File: config.mk
export PLATFORM = ihp-sg13g2
export DESIGN_NAME = multicycle_ctrl
export DESIGN_NICKNAME = d
export VERILOG_FILES = /design/src/rtl/multicycle_ctrl.sv
export SDC_FILE = /design/constraint.sdc
export NUM_CORES = 1
export LEC_CHECK = 0
export BUFFER_PORTS_ARGS = -buffer_cell sg13g2_buf_1
export CORE_MARGIN = 25
export CORE_UTILIZATION = 56
export DETAILED_ROUTE_END_ITERATION = 10
export HOLD_SLACK_MARGIN = 0.1
export PLACE_DENSITY = 0.87
export SYNTH_ARGS = -nofsm -noshare
export SYNTH_HDL_FRONTEND = slang
export SYNTH_SLANG_ARGS = --single-unit
File: constraint.sdc
create_clock -name clk -period 3.06 [get_ports clk]
set_input_delay 0.306 -clock clk [delete_from_list [all_inputs] [get_ports clk]]
set_output_delay 0.306 -clock clk [all_outputs]
set_load 0.02 [all_outputs]
File: src/rtl/multicycle_ctrl.sv
// Multicycle control unit: IF/ID/EX/MEM/WB sequencer with combinational strobe
// decode, illegal-opcode trap and a retired-instruction counter.
module multicycle_ctrl #(
    parameter int CNT_W = 32
) (
    input  logic             clk,
    input  logic             rst,
    input  logic [31:0]      instr,
    input  logic             zero,
    output logic             PCSrc,
    output logic             ALUSrc,
    output logic             RegWrite,
    output logic             MemToReg,
    output logic             MemRead,
    output logic             MemWrite,
    output logic             loadPC,
    output logic [3:0]       ALUCtrl,
    output logic [2:0]       state,
    output logic             illegal,
    output logic [CNT_W-1:0] instret
);

    typedef enum logic [2:0] {
        S_IF  = 3'd0,
        S_ID  = 3'd1,
        S_EX  = 3'd2,
        S_MEM = 3'd3,
        S_WB  = 3'd4
    } state_t;

    localparam logic [3:0] ALU_AND = 4'b0000;
    localparam logic [3:0] ALU_OR  = 4'b0001;
    localparam logic [3:0] ALU_ADD = 4'b0010;
    localparam logic [3:0] ALU_SUB = 4'b0110;
    localparam logic [3:0] ALU_SLT = 4'b0111;
    localparam logic [3:0] ALU_SRL = 4'b1000;
    localparam logic [3:0] ALU_SLL = 4'b1001;
    localparam logic [3:0] ALU_SRA = 4'b1010;
    localparam logic [3:0] ALU_XOR = 4'b1101;

    state_t cur, nxt;

    logic [6:0] opcode;
    logic [2:0] funct3;
    logic       f7b;
    logic       is_r, is_i, is_lw, is_sw, is_beq, is_legal;
    logic [3:0] alu_dec;

    assign opcode   = instr[6:0];
    assign funct3   = instr[14:12];
    assign f7b      = instr[30];
    assign is_r     = (opcode == 7'b0110011);
    assign is_i     = (opcode == 7'b0010011);
    assign is_lw    = (opcode == 7'b0000011);
    assign is_sw    = (opcode == 7'b0100011);
    assign is_beq   = (opcode == 7'b1100011);
    assign is_legal = is_r | is_i | is_lw | is_sw | is_beq;

    always_comb begin
        alu_dec = ALU_ADD;
        if (is_beq) begin
            alu_dec = ALU_SUB;
        end else if (is_r || is_i) begin
            unique case (funct3)
                3'b000:  alu_dec = (is_r && f7b) ? ALU_SUB : ALU_ADD;
                3'b111:  alu_dec = ALU_AND;
                3'b110:  alu_dec = ALU_OR;
                3'b100:  alu_dec = ALU_XOR;
                3'b010:  alu_dec = ALU_SLT;
                3'b001:  alu_dec = ALU_SLL;
                3'b101:  alu_dec = f7b ? ALU_SRA : ALU_SRL;
                default: alu_dec = ALU_ADD;
            endcase
        end
    end

    always_ff @(posedge clk) begin
        if (rst) cur <= S_IF;
        else     cur <= nxt;
    end

    always_comb begin
        nxt      = cur;
        PCSrc    = 1'b0;
        ALUSrc   = 1'b0;
        RegWrite = 1'b0;
        MemToReg = 1'b0;
        MemRead  = 1'b0;
        MemWrite = 1'b0;
        loadPC   = 1'b0;
        illegal  = 1'b0;
        ALUCtrl  = ALU_ADD;
        if (cur != S_IF) begin
            ALUCtrl = alu_dec;
            ALUSrc  = is_i | is_lw | is_sw;
        end
        unique case (cur)
            S_IF: nxt = S_ID;
            S_ID: begin
                if (is_legal) begin
                    nxt = S_EX;
                end else begin
                    illegal = 1'b1;
                    loadPC  = 1'b1;
                    nxt     = S_IF;
                end
            end
            S_EX: begin
                if (is_r || is_i)        nxt = S_WB;
                else if (is_lw || is_sw) nxt = S_MEM;
                else begin
                    loadPC = is_beq;
                    PCSrc  = is_beq & zero;
                    nxt    = S_IF;
                end
            end
            S_MEM: begin
                if (is_lw) begin
                    MemRead = 1'b1;
                    nxt     = S_WB;
                end else begin
                    MemWrite = is_sw;
                    loadPC   = is_sw;
                    nxt      = S_IF;
                end
            end
            S_WB: begin
                RegWrite = 1'b1;
                loadPC   = 1'b1;
                MemToReg = is_lw;
                nxt      = S_IF;
            end
            default: nxt = S_IF;
        endcase
        // A reset edge aborts the in-flight instruction, so nothing may commit on it.
        if (rst) begin
            PCSrc    = 1'b0;
            RegWrite = 1'b0;
            MemRead  = 1'b0;
            MemWrite = 1'b0;
            loadPC   = 1'b0;
            illegal  = 1'b0;
        end
    end

    always_ff @(posedge clk) begin
        if (rst)                    instret <= '0;
        else if (loadPC && !illegal) instret <= instret + CNT_W'(1);
    end

    assign state = cur;

endmodule

**After elaboration in Yosys (flattened, before gate mapping)**

Cells that the tools add are included.

- Word-level logic and storage cells: 65
- Bits of input ports: 35
- Register bits: 35

- Add/sub/neg operators: 1
- Bitwise operators: 7
- Equal/unequal tests: 15
- Reduce and logical (&&, ||, !) cells: 8
- Multiplexer cells: 32

Operators with widths:

| kind | number |
|---|---|
| $add A32 B1 Y32 const B | 1 |
| $pmux W4 S7 | 1 |
| $mux W1 | 20 |
| $eq A3 B3 Y1 const B | 5 |
| $eq A7 B6 Y1 const B | 2 |
| $mux W4 | 3 |
| $pmux W3 S4 | 1 |
| $eq A3 B2 Y1 const B | 3 |
| $mux W3 | 3 |
| $eq A7 B2 Y1 const B | 1 |
| $eq A7 B5 Y1 const B | 1 |
| $eq A7 B7 Y1 const B | 1 |
| $eq A3 B1 Y1 const B | 2 |
| $logic_not A3 Y1 | 2 |
| $mux W2 | 3 |
| $or A1 B1 Y1 | 6 |
| $pmux W1 S4 | 1 |
| $reduce_bool A3 Y1 | 1 |
| $logic_and A1 B1 Y1 | 2 |
| $logic_or A1 B1 Y1 | 2 |
| $and A1 B1 Y1 | 1 |
| $logic_not A1 Y1 | 1 |

**Logic depth before layout (Yosys ltp)**

Gate-level depths: netlist of run 1.

- Depth in word-level cells: 10
- Depth in mapped cells: 7
- Gate-level depth less buffers: 5

**Least setup slack after synthesis of run 1**

OpenSTA, ideal clock, no wires.

- Path type: in2out
- Start: in instr[0]
- End: out loadPC
- Arrival time: 1.028 ns
- Path slack: 1.726 ns
- Stages: 4
- Path buffers: 0
- Path through: nand2_1 > nor4_2 > and4_1 > nand2b_1

- Word-level cells in the longest chain between the ends: 8
- Elaborated cells on any way between the ends: 17

Ends and longest elaborated chain:

| item | line | source |
|---|---|---|
| start, declared | 8 | `input logic [31:0] instr,` |
| $eq A7 B6 Y1 / $eq A7 B5 Y1 (equally long branches) | 52, 53 |  |
| $or A1 B1 Y1 (4 in series) | 57 | `assign is_legal = is_r \| is_i \| is_lw \| is_sw \| is_beq;` |
| $mux W1 | 100 | `if (is_legal) begin` |
| $pmux W1 S4 (*) | 97 | `unique case (cur)` |
| $mux W1 (*) | 136 | `if (rst) begin` |
| end, declared | 16 | `output logic loadPC,` |

Every way passes the cells marked *; elsewhere a longest branch is shown, timed or not.

**Worst setup path in the final report of run 1**

- Start: in instr[4]
- End: reg instret[17]

- Word-level cells in the longest chain between the ends: 10
- Elaborated cells on any way between the ends: 21

Ends and longest elaborated chain:

| item | line | source |
|---|---|---|
| branches (longest 9 deep; another with $eq A7 B6 Y1) | - |  |
| $logic_and A1 B1 Y1 (*) | 148 | `else if (loadPC && !illegal) instret <= instret + CNT_W'(1);` |
| end signal, assigned | 148 |  |
| end, declared | 20 | `output logic [CNT_W-1:0] instret` |

Every way passes the cells marked *.
A chain may end at the register's enable or synchronous reset.

==> qor.csv, run 1 <==
stage,metric,value,unit
outcome,status,"finished, final reports clean",
synthesis,Yosys top cell by area,dfrbpq_1,
routing,Routed Antenna Nets,0,
synthesis,largest cells by area after synthesis,"dfrbpq_1, or3_1, a21oi_1, o21ai_1, nand4_1",
final_layout,post-route insts no fill,375,
global_routing,GRT Resource Usage Total,6.488,%
sta,Setup Skew,0.005945,ns
clock_network,post-CTS resize count,0,
clock_network,Clock transition at path regs,0.04,ns
synthesis,Yosys top cell area share,42.53,%
sta,Slew Limit Fails,0,
routing,"wirelength, routed",8278,um
global_routing,first-pass GRT wire length,13340,um
placement,GPL Wtd Cong,0.4953,
clock_network,H-tree Lvls,3,
global_routing,vias in the first global route,2163,
clock_network,setup repair bufs after CTS,0,
synthesis,yosys warns,1,
floorplan,# rows,22,
final_layout,"commonest non-fill, non-tap cell in the layout",buf_1,
clock_network,number of CTS-inserted buffers,9,
global_routing,GR Util Metal2,18.95,%
global_routing,Metal4 usage,0,%
synthesis,Cells after Synth,264,
sta,Final setup viols,0,
clock_network,CTS tree,done,
clock_network,CTS Sinks,35,
critical_path,required time of the worst setup path,3.15,ns
synthesis,"Avg Cell Area, Syn",15.27,sq um
final_layout,share of post-route cells with drive strength above 1,3.467,%
floorplan,die area,18180,sq um
clock_network,# hold bufs at CTS,0,
final_layout,"commonest cells after routing, fill and taps aside","buf_1, dfrbpq_1, tiehi",
critical_path,CP startpoint kind,input pin,
floorplan,Initial Util,57.71,%
routing,DR WL/cell,22.07,um
critical_path,critical path endpoint category,register,
sta,post-layout min period,1.814,ns
sta,final setup TNS,0,ns
critical_path,largest fanout on the critical path,7,
placement,IO buf count,60,
synthesis,Yosys cell types,31,
sta,max frequency,551.2,MHz
synthesis,mapped cell area,4032,sq um
critical_path,CP arrival,1.91,ns
global_routing,grt Metal3 use,8.300,%
global_routing,initial antenna violation count,0,
floorplan,Tap Cells,0,
power_and_ir_drop,PwrDens,180.9,nW/um^2
final_layout,nets,407,
power_and_ir_drop,Static Leak,0.1467,uW
placement,post-detail-place hpwl,6752,um
routing,# DRC,0,
routing,Initial DRC Count,148,
sta,PnR worst setup slack,1.246,ns
sta,max-fanout violation count,0,
placement,"worst slack, placed",1.034,ns
run,max-cap violations,0,
routing,DRT Pass-1 Iters,4,
final_layout,diodes inserted,0,
routing,via count,2121,
floorplan,io pins,82,
critical_path,Crit Path Class,in2reg,
global_routing,GR peak layer,Metal2,
floorplan,core footprint,6985,sq um
sta,crit share post-route,59.28,%
sta,Fin. Hold Viols,0,
worst_hold_path,hold crit path type,reg2reg,
floorplan,Die Y,134.9,um
global_routing,largest net degree at the start of global routing,9,
floorplan,die width,134.9,um
clock_network,clk buf depth,2,
sta,RSZ-0062 raised after global routing,no,
final_layout,Synth-to-Final Area Change,20.70,%
synthesis,ys flop type,dfrbpq_1,
placement,Inst Count DP,361,
synthesis,"flops & latches, synth",35,
global_routing,grt ovf,0,
sta,Tightest Pin Transition,0.3599,ns
final_layout,post-layout util,69.66,%
routing,Vias per Instance,5.656,
power_and_ir_drop,peak supply drop,2.003,mV
clock_network,worst skew pair latency,0.22,ns
synthesis,register area share after synthesis,42.53,%
clock_network,clk root buf,buf_4,
sta,Max-slew headroom,85.65,%
-- critical path, stage by stage --
cell and delay (ns):
buf_1 0.11, or2_1 0.14, nor4_2 0.23, a221oi_1 0.28, buf_1 0.18, buf_1 0.15, buf_1 0.14, buf_1 0.13
or3_1 0.16, a21oi_1 0.07
-- layout make-up --
class | count | area (sq um)
Clock buffer | 9 | 130.6
Clock inverter | 5 | 27.22
Fill cell | 377 | 2119
Inverter | 9 | 48.99
Multi-Input combinational cell | 202 | 2110
Sequential cell | 35 | 1715
Tie cell | 35 | 254.0
Timing Repair Buffer | 80 | 580.6
-- cells in the mapped netlist (5+ instances only) --
cell type	count
nor3_1	7
mux2_1	6
nor2b_1	7
inv_1	9
or3_1	25
and4_1	10
nand3_1	10
buf_1	11
a21oi_1	31
nor2_1	15
nor4_1	5
dfrbpq_1	35
nand4_1	14
and2_1	11
o21ai_1	28
nand2_1	12
-- path summary, 6_finish.rpt --
kind         slack (ns)  startpoint  cells past startpoint          end
max reg2reg        1.29    state[2]                      9  instret[18]
min                0.33  instret[6]                      2   instret[6]
max                1.25    instr[4]                     10  instret[17]
min reg2reg        0.33  instret[6]                      2   instret[6]
-- power breakdown --
group	total, uW	internal [uW]	switching (uW)
Clock	225	113	113
Combinational	36.1	11.3	24.8
Sequential	619	618	0.806
Total	880	742	138
-- flip-flops by register name, summed over array words and instances, names as in the netlist --
signal / count
state: 3
instret: 32
-- cell families after synthesis --
| group | synth area share, % |
|---|---|
| xor gates and xnor gates | 0.7201 |
| muxes | 2.700 |
| DFF | 42.53 |
| buffers and inverters | 4.951 |
| and+or+nand+nor | 34.38 |
| other | 0.1800 |
| AOI/OAI and AO/OA | 14.54 |
-- per-layer routing --
| layer | wire length, um | part of all wire (%) |
|---|---|---|
| Metal4 | 187 | 2.3 |
| Metal5 | 0 | 0 |
| Metal3 | 2986 | 36 |
| Metal2 | 5104 | 62 |
-- metrics by stage --
step                hold WS [ns]  area, sq um  power (uW)
floorplan                 0.3595         4278       648.9
global placement          0.3145         4708       660.7
detailed placement        0.3227         4708       661.8
CTS                       0.3362         4866       886.0
global route              0.3504         4866       911.5
finish                    0.3313         4866       880.5
(Power assumes the default switching activity.)
==> run 2: changes to the inputs <==
--- a/config.mk
+++ b/config.mk
@@ -7,10 +7,10 @@
 export LEC_CHECK = 0
 export BUFFER_PORTS_ARGS = -buffer_cell sg13g2_buf_1
 export CORE_MARGIN = 25
-export CORE_UTILIZATION = 56
+export CORE_UTILIZATION = 52
 export DETAILED_ROUTE_END_ITERATION = 10
 export HOLD_SLACK_MARGIN = 0.1
-export PLACE_DENSITY = 0.87
+export PLACE_DENSITY = 0.82
 export SYNTH_ARGS = -nofsm -noshare
 export SYNTH_HDL_FRONTEND = slang
 export SYNTH_SLANG_ARGS = --single-unit
==> constraint.sdc (replaced) <==
create_clock -name clk -period 1.8 [get_ports clk]
set_input_delay 0.18 -clock clk [delete_from_list [all_inputs] [get_ports clk]]
set_output_delay 0.18 -clock clk [all_outputs]
set_load 0.02 [all_outputs]
==> qor.csv, run 2 (synthesized netlist as in run 1, its figures left out) <==
stage,metric,value,unit,change
outcome,status,"finished, final reports clean",,
critical_path,R2R Setup Slk,0.28,ns,-1.01 ns
floorplan,die area,19060,sq um,+4.8%
final_layout,max reg flops,32,,unchanged
worst_hold_path,hold crit path type,in2reg,,
routing,# DRC,0,,unchanged
worst_hold_path,Hold EP,state[0],,
critical_path,most frequent CP cell,buf_1,,
clock_network,clk buf depth,2,,unchanged
floorplan,# rows,22,,unchanged
final_layout,Synth-to-Final Area Change,21.06,%,
routing,DRT Pass-1 Iters,4,,unchanged
floorplan,io pins,82,,unchanged
routing,via count,2183,,+2.9%
clock_network,setup repair bufs after CTS,0,,unchanged
floorplan,die width,138.1,um,+2.4%
placement,post-detail-place hpwl,6595,um,-2.3%
clock_network,number of CTS-inserted buffers,9,,unchanged
global_routing,grt ovf,0,,unchanged
clock_network,CTS Sinks,35,,unchanged
final_layout,"commonest cells after routing, fill and taps aside","buf_1, dfrbpq_1, tiehi",,
final_layout,share of post-route cells with drive strength above 1,3.723,%,+0.26 points
critical_path,Crit-path slowest cell,dfrbpq_1,,
routing,"wirelength, routed",8279,um,about the same
floorplan,Tap Cells,0,,unchanged
global_routing,largest net degree at the start of global routing,9,,unchanged
sta,final setup TNS,0,ns,unchanged
sta,post-layout min period,1.525,ns,
clock_network,clk root buf,buf_4,,
sta,max-fanout violation count,0,,unchanged
sta,RSZ-0062 raised after global routing,no,,
worst_hold_path,Hold Crit Depth,2,,unchanged
final_layout,diodes inserted,0,,unchanged
routing,Vias per Instance,5.806,,+2.6%
clock_network,post-CTS resize count,0,,unchanged
final_layout,nets,408,,+0.25%
sta,Fin. Hold Viols,0,,unchanged
clock_network,# hold bufs at CTS,0,,unchanged
critical_path,CP startpoint kind,register,,
critical_path,top cell family by delay on the critical path,simple AND/OR/NAND/NOR gates,,
placement,GPL Wtd Cong,0.5072,,+2.4%
critical_path,CP arrival,1.62,ns,-0.29 ns
routing,Routed Antenna Nets,0,,unchanged
power_and_ir_drop,PwrDens,305.9,nW/um^2,+69%
run,max-cap violations,0,,unchanged
sta,Final setup viols,0,,unchanged
sta,Tightest Pin Transition,0.2538,ns,-0.1062 ns
clock_network,Clock transition at path regs,0.04,ns,about the same
clock_network,worst skew pair latency,0.22,ns,about the same
final_layout,post-layout util,67.18,%,-2.5 points
worst_hold_path,Hold Startpoint,rst,,
final_layout,Top reg by flops,instret,,
critical_path,Max stage delay on crit path,0.25,ns,-0.03 ns
sta,Setup Skew,0.004899,ns,-0.001046 ns
critical_path,Crit Path Class,reg2reg,,
clock_network,CTS tree,done,,
critical_path,Critical R2R Launch,instret[3],,
floorplan,Die Y,138.1,um,+2.4%
floorplan,Initial Util,55.49,%,-2.2 points
clock_network,H-tree Lvls,3,,unchanged
critical_path,Critical R2R Capture,instret[17],,
critical_path,critical path cell sequence,and4_1 -> and2_1 -> buf_1 -> buf_1 -> nand4_1 -> or3_1 -> a21oi_1,,
critical_path,largest fanout on the critical path,7,,unchanged
floorplan,core footprint,7265,sq um,+4.0%
critical_path,"Buf+Inv Stages, Crit Path",2,,-3
critical_path,critical path endpoint category,register,,
final_layout,"commonest non-fill, non-tap cell in the layout",buf_1,,
sta,Slew Limit Fails,0,,unchanged
critical_path,required time of the worst setup path,1.90,ns,-1.25 ns
power_and_ir_drop,peak supply drop,3.710,mV,+85%
placement,IO buf count,60,,unchanged
global_routing,initial antenna violation count,0,,unchanged
sta,crit share post-route,84.69,%,
global_routing,first-pass GRT wire length,12950,um,-3.0%
global_routing,vias in the first global route,2119,,-2.0%
routing,DR WL/cell,22.02,um,-0.25%
routing,Initial DRC Count,149,,+0.68%
critical_path,FF-to-FF path depth,7,,-2
sta,Max-slew headroom,89.88,%,+4.2 points
power_and_ir_drop,Static Leak,0.1577,uW,+7.5%
global_routing,GRT Resource Usage Total,5.920,%,-0.57 points
sta,max frequency,656.0,MHz,
run 2: changes by cell type in the layout (fill, tap and decap cells not counted), sizes merged:
cell  previous run  this run
buf             89        90
run 2: layout make-up:
cell class                      count  area [sq um]
Tie cell                           35         254.0
Timing Repair Buffer               81         595.1
Multi-Input combinational cell    202          2110
Clock inverter                      5         27.22
Sequential cell                    35          1715
Clock buffer                        9         130.6
Fill cell                         415          2384
Inverter                            9         48.99
run 2: per-stage QoR:
step | instance area, sq um | hold slack (ns) | setup slack, ns | total power [uW] | cells
floorplan | 4278 | 0.3066 | 0.4838 | 1103 | 298
global placement | 4723 | 0.3150 | 0.2764 | 1123 | 362
detailed placement | 4723 | 0.3172 | 0.2709 | 1125 | 362
CTS | 4881 | 0.1713 | 0.2760 | 1506 | 376
global route | 4881 | 0.1655 | 0.1384 | 1546 | 376
finish | 4881 | 0.1812 | 0.2755 | 1493 | 376
run 2: worst max-delay path by stage:
| stage | from | end | depth (start not counted) |
|---|---|---|---|
| floorplan | instret[16] | instret[31] | 5 |
| global placement | instr[5] | instret[20] | 9 |
| detailed placement | instr[5] | instret[19] | 9 |
| CTS | instret[3] | instret[17] | 7 |
| global route | instret[3] | instret[17] | 7 |
| finish | instret[3] | instret[17] | 7 |
run 2: where the power goes:
group          total, uW  internal, uW  switching, uW
sequential          1050          1050           1.47
combinational       60.9          19.2           41.6
clock                380           191            188
run 2: metal layers:
layer / share of wire, % / wire length, um / vias to the layer above / GRT usage [%]
Metal3: 41 / 3357 / 48 / 8.247
Metal4: 2.6 / 219 / 0 / 0
Metal5: 0 / 0 / - / 0
Metal1: - / - / 1178 / -
Metal2: 57 / 4702 / 957 / 16.36
==> run 3: changes to the inputs <==
--- a/config.mk
+++ b/config.mk
@@ -5,12 +5,13 @@
 export SDC_FILE = /design/constraint.sdc
 export NUM_CORES = 1
 export LEC_CHECK = 0
+export ABC_AREA = 1
 export BUFFER_PORTS_ARGS = -buffer_cell sg13g2_buf_1
 export CORE_MARGIN = 25
-export CORE_UTILIZATION = 52
+export CORE_UTILIZATION = 46
 export DETAILED_ROUTE_END_ITERATION = 10
 export HOLD_SLACK_MARGIN = 0.1
-export PLACE_DENSITY = 0.82
+export PLACE_DENSITY = 0.78
 export SYNTH_ARGS = -nofsm -noshare
 export SYNTH_HDL_FRONTEND = slang
 export SYNTH_SLANG_ARGS = --single-unit
==> constraint.sdc (replaced) <==
create_clock -name clk -period 1.3 [get_ports clk]
set_input_delay 0.13 -clock clk [delete_from_list [all_inputs] [get_ports clk]]
set_output_delay 0.13 -clock clk [all_outputs]
set_load 0.02 [all_outputs]
==> qor.csv, run 3 <==
stage,metric,value,unit,change
outcome,status,finished with violations,,
outcome,failing checks,setup timing,,
placement,IO buf count,60,,unchanged
final_layout,diodes inserted,0,,unchanged
sta,RSZ-0062 raised after global routing,yes,,
critical_path,Critical R2R Capture,instret[23],,
sta,Max-slew headroom,92.55,%,+2.7 points
routing,"wirelength, routed",8907,um,+7.6%
routing,routed wl Metal4,324,um,+48%
power_and_ir_drop,peak supply drop,3.262,mV,-12%
final_layout,post-layout util,70.11,%,+2.9 points
global_routing,first-pass GRT wire length,13500,um,+4.3%
synthesis,largest cells by area after synthesis,"dfrbpq_1, nor3_1, nor2_1, inv_1, nand2_1",,
floorplan,die area,19170,sq um,+0.60%
clock_network,# hold bufs at CTS,0,,unchanged
critical_path,top cell family by delay on the critical path,simple AND/OR/NAND/NOR gates,,
critical_path,Critical Path Sink,instret[23],,
power_and_ir_drop,Static Leak,0.1619,uW,+2.7%
worst_hold_path,hold crit path type,in2reg,,
synthesis,Yosys top cell area share,47.63,%,+5.1 points
floorplan,core footprint,7637,sq um,+5.1%
sta,max-fanout violation count,0,,unchanged
placement,Inst Count DP,428,,+18%
clock_network,worst skew pair latency,0.22,ns,about the same
critical_path,Max stage delay on crit path,0.20,ns,-0.05 ns
worst_hold_path,Hold Startpoint,instr[5],,
placement,"worst slack, placed",-0.3537,ns,-0.6246 ns
final_layout,Fill cells,406,,-2.2%
critical_path,Crit Path Class,reg2reg,,
sta,Tightest Pin Transition,0.1868,ns,-0.06700 ns
floorplan,Die Y,138.5,um,+0.30%
synthesis,Post-synth top cells,"inv_1, nor2_1, nor3_1",,
routing,Metal3 Routed Length,3394,um,+1.1%
final_layout,"commonest cells after routing, fill and taps aside","buf_1, inv_1, tiehi",,
placement,post-detail-place hpwl,6851,um,+3.9%
run,max-cap violations,0,,unchanged
floorplan,Tap Cells,0,,unchanged
global_routing,vias in the first global route,2159,,+1.9%
sta,Fin. Hold Viols,0,,unchanged
routing,DR WL/cell,19.20,um,-13%
floorplan,# rows,23,,+4.5%
critical_path,most frequent CP cell,nand3_1,,
critical_path,FF-to-FF path depth,12,,+5
clock_network,H-tree Lvls,3,,unchanged
floorplan,Initial Util,47.14,%,-8.4 points
synthesis,register area share after synthesis,47.63,%,+5.1 points
critical_path,Critical R2R Launch,state[2],,
floorplan,die width,138.5,um,+0.30%
critical_path,Crit path depth,12,,+5
critical_path,critical path endpoint category,register,,
clock_network,CTS Sinks,35,,unchanged
routing,via count,2269,,+3.9%
routing,Initial DRC Count,138,,-7.4%
sta,max frequency,650.3,MHz,-0.86%
final_layout,max reg flops,32,,unchanged
sta,Final setup viols,24,,+24
synthesis,Yosys cell types,27,,-13%
routing,Metal2 wire length,5188,um,+10%
floorplan,io pins,82,,unchanged
final_layout,nets,494,,+21%
synthesis,Yosys top cell by area,dfrbpq_1,,
synthesis,"Avg Cell Area, Syn",13.58,sq um,-11%
routing,# DRC,0,,unchanged
critical_path,crit path from,state[2],,
sta,PnR worst setup slack,-0.2377,ns,-0.5132 ns
final_layout,Synth-to-Final Area Change,48.74,%,
final_layout,post-route insts no fill,464,,+23%
synthesis,Cells after Synth,265,,+0.38%
critical_path,"Buf+Inv Stages, Crit Path",1,,-1
routing,DRT Pass-1 Iters,4,,unchanged
critical_path,required time of the worst setup path,1.40,ns,-0.50 ns
placement,GPL Wtd Cong,0.5168,,+1.9%
clock_network,number of CTS-inserted buffers,9,,unchanged
critical_path,CP startpoint kind,register,,
sta,Setup Skew,0.005293,ns,+0.0003940 ns
final_layout,area of the multi-input gates,1755,sq um,-17%
synthesis,most numerous cell in the Yosys netlist,inv_1,,
sta,Slew Limit Fails,0,,unchanged
sta,crit share post-route,118.3,%,+34 points
critical_path,R2R Setup Slk,-0.24,ns,-0.51 ns
sta,final setup TNS,-3.412,ns,-3.412 ns
power_and_ir_drop,PwrDens,388.7,nW/um^2,+27%
synthesis,yosys warns,1,,unchanged
synthesis,ys flop type,dfrbpq_1,,
clock_network,clk buf depth,2,,unchanged
routing,Routed Antenna Nets,0,,unchanged
final_layout,Top reg by flops,instret,,
clock_network,CTS tree,done,,
synthesis,"flops & latches, synth",35,,unchanged
clock_network,Clock transition at path regs,0.04,ns,about the same
critical_path,critical path cell sequence,inv_2 -> nand3_1 -> nor3_2 -> nand3_1 -> nand2_2 -> nand3_1 -> nor3_2 -> nand3_1 -> nor3_2 -> nand3_1 -> nand2_1 -> nor2_1,,
global_routing,grt ovf,0,,unchanged
global_routing,GRT Resource Usage Total,6.122,%,+0.20 points
final_layout,share of post-route cells with drive strength above 1,15.52,%,+12 points
final_layout,FF/Latch Area,1720,sq um,+0.32%
global_routing,largest net degree at the start of global routing,9,,unchanged
final_layout,"commonest non-fill, non-tap cell in the layout",buf_1,,
sta,post-layout min period,1.538,ns,+0.01316 ns
routing,Vias per Instance,4.890,,-16%
critical_path,Crit-path slowest cell,dfrbpq_2,,
critical_path,largest fanout on the critical path,5,,-2
clock_network,clk root buf,buf_4,,
critical_path,CP arrival,1.64,ns,+0.02 ns
global_routing,initial antenna violation count,0,,unchanged
synthesis,mapped cell area,3600,sq um,-11%
[run 3: power breakdown]
group,internal [uW],switching (uW)
Combinational,23.9,54.9
Clock,282,262
Sequential,1460,1.63
[run 3: layout make-up]
cell class / count / share of cell area (%)
inverter: 45 / 4.778
sequential: 35 / 32.12
timing repair buffer: 154 / 22.37
tie: 35 / 4.744
clock inverter: 5 / 0.5083
multi-input combinational: 179 / 32.77
clock buffer: 11 / 2.711
[run 3: worst min path at each step]
stage / to / cells past startpoint
2_1_floorplan: state[2] / 2
3_3_place_gp: instret[30] / 2
3_5_place_dp: instret[30] / 2
4_1_cts: state[2] / 5
5_1_grt: state[2] / 5
6_report: state[2] / 5
[run 3: kinds of logic (layout without fill, tap and decap cells)]
family                 Yosys count  after routing  synth area share (%)
AND/OR/NAND/NOR                155            155                 37.20
buffers and inverters           50            215                 8.669
flip-flops                      35             35                 47.63
AO/OA/AOI/OAI                   23             23                 5.897
other                            1             35                0.2016
XOR/XNOR                         1              1                0.4032
[run 3: worst reg2reg max path: cells and delay by family (launching register included)]
family	cells	stage delay (ns)
flops	1	0.20
buf+inv	1	0.03
simple gates	11	1.18
[run 3: timing repair]
| action | CTS | global route |
|---|---|---|
| hold endpoints to repair | 0 | 0 |
| gates resized for setup | 20 | 26 |
| pin swaps | 19 | 3 |
| endpoints found under the setup margin | 22 | 39 |
| setup buffers | 25 | 10 |
[run 3: per-layer routing]
| metal | up-vias | share of wire, % | track usage, % |
|---|---|---|---|
| Metal5 | - | 0 | 0 |
| Metal4 | 0 | 3.6 | 0 |
| Metal3 | 60 | 38 | 8.725 |
| Metal2 | 959 | 58 | 16.69 |
| Metal1 | 1250 | - | - |
[run 3: metrics by stage]
step	power, uW	instance area (sq um)	hold slack [ns]
final	2081	5354	0.2329
after CTS	2094	5222	0.2152
after global routing	2156	5354	0.2265
after detailed placement	1550	4803	0.2960
after global placement	1548	4803	0.2939
after floorplan	1521	3890	0.2447
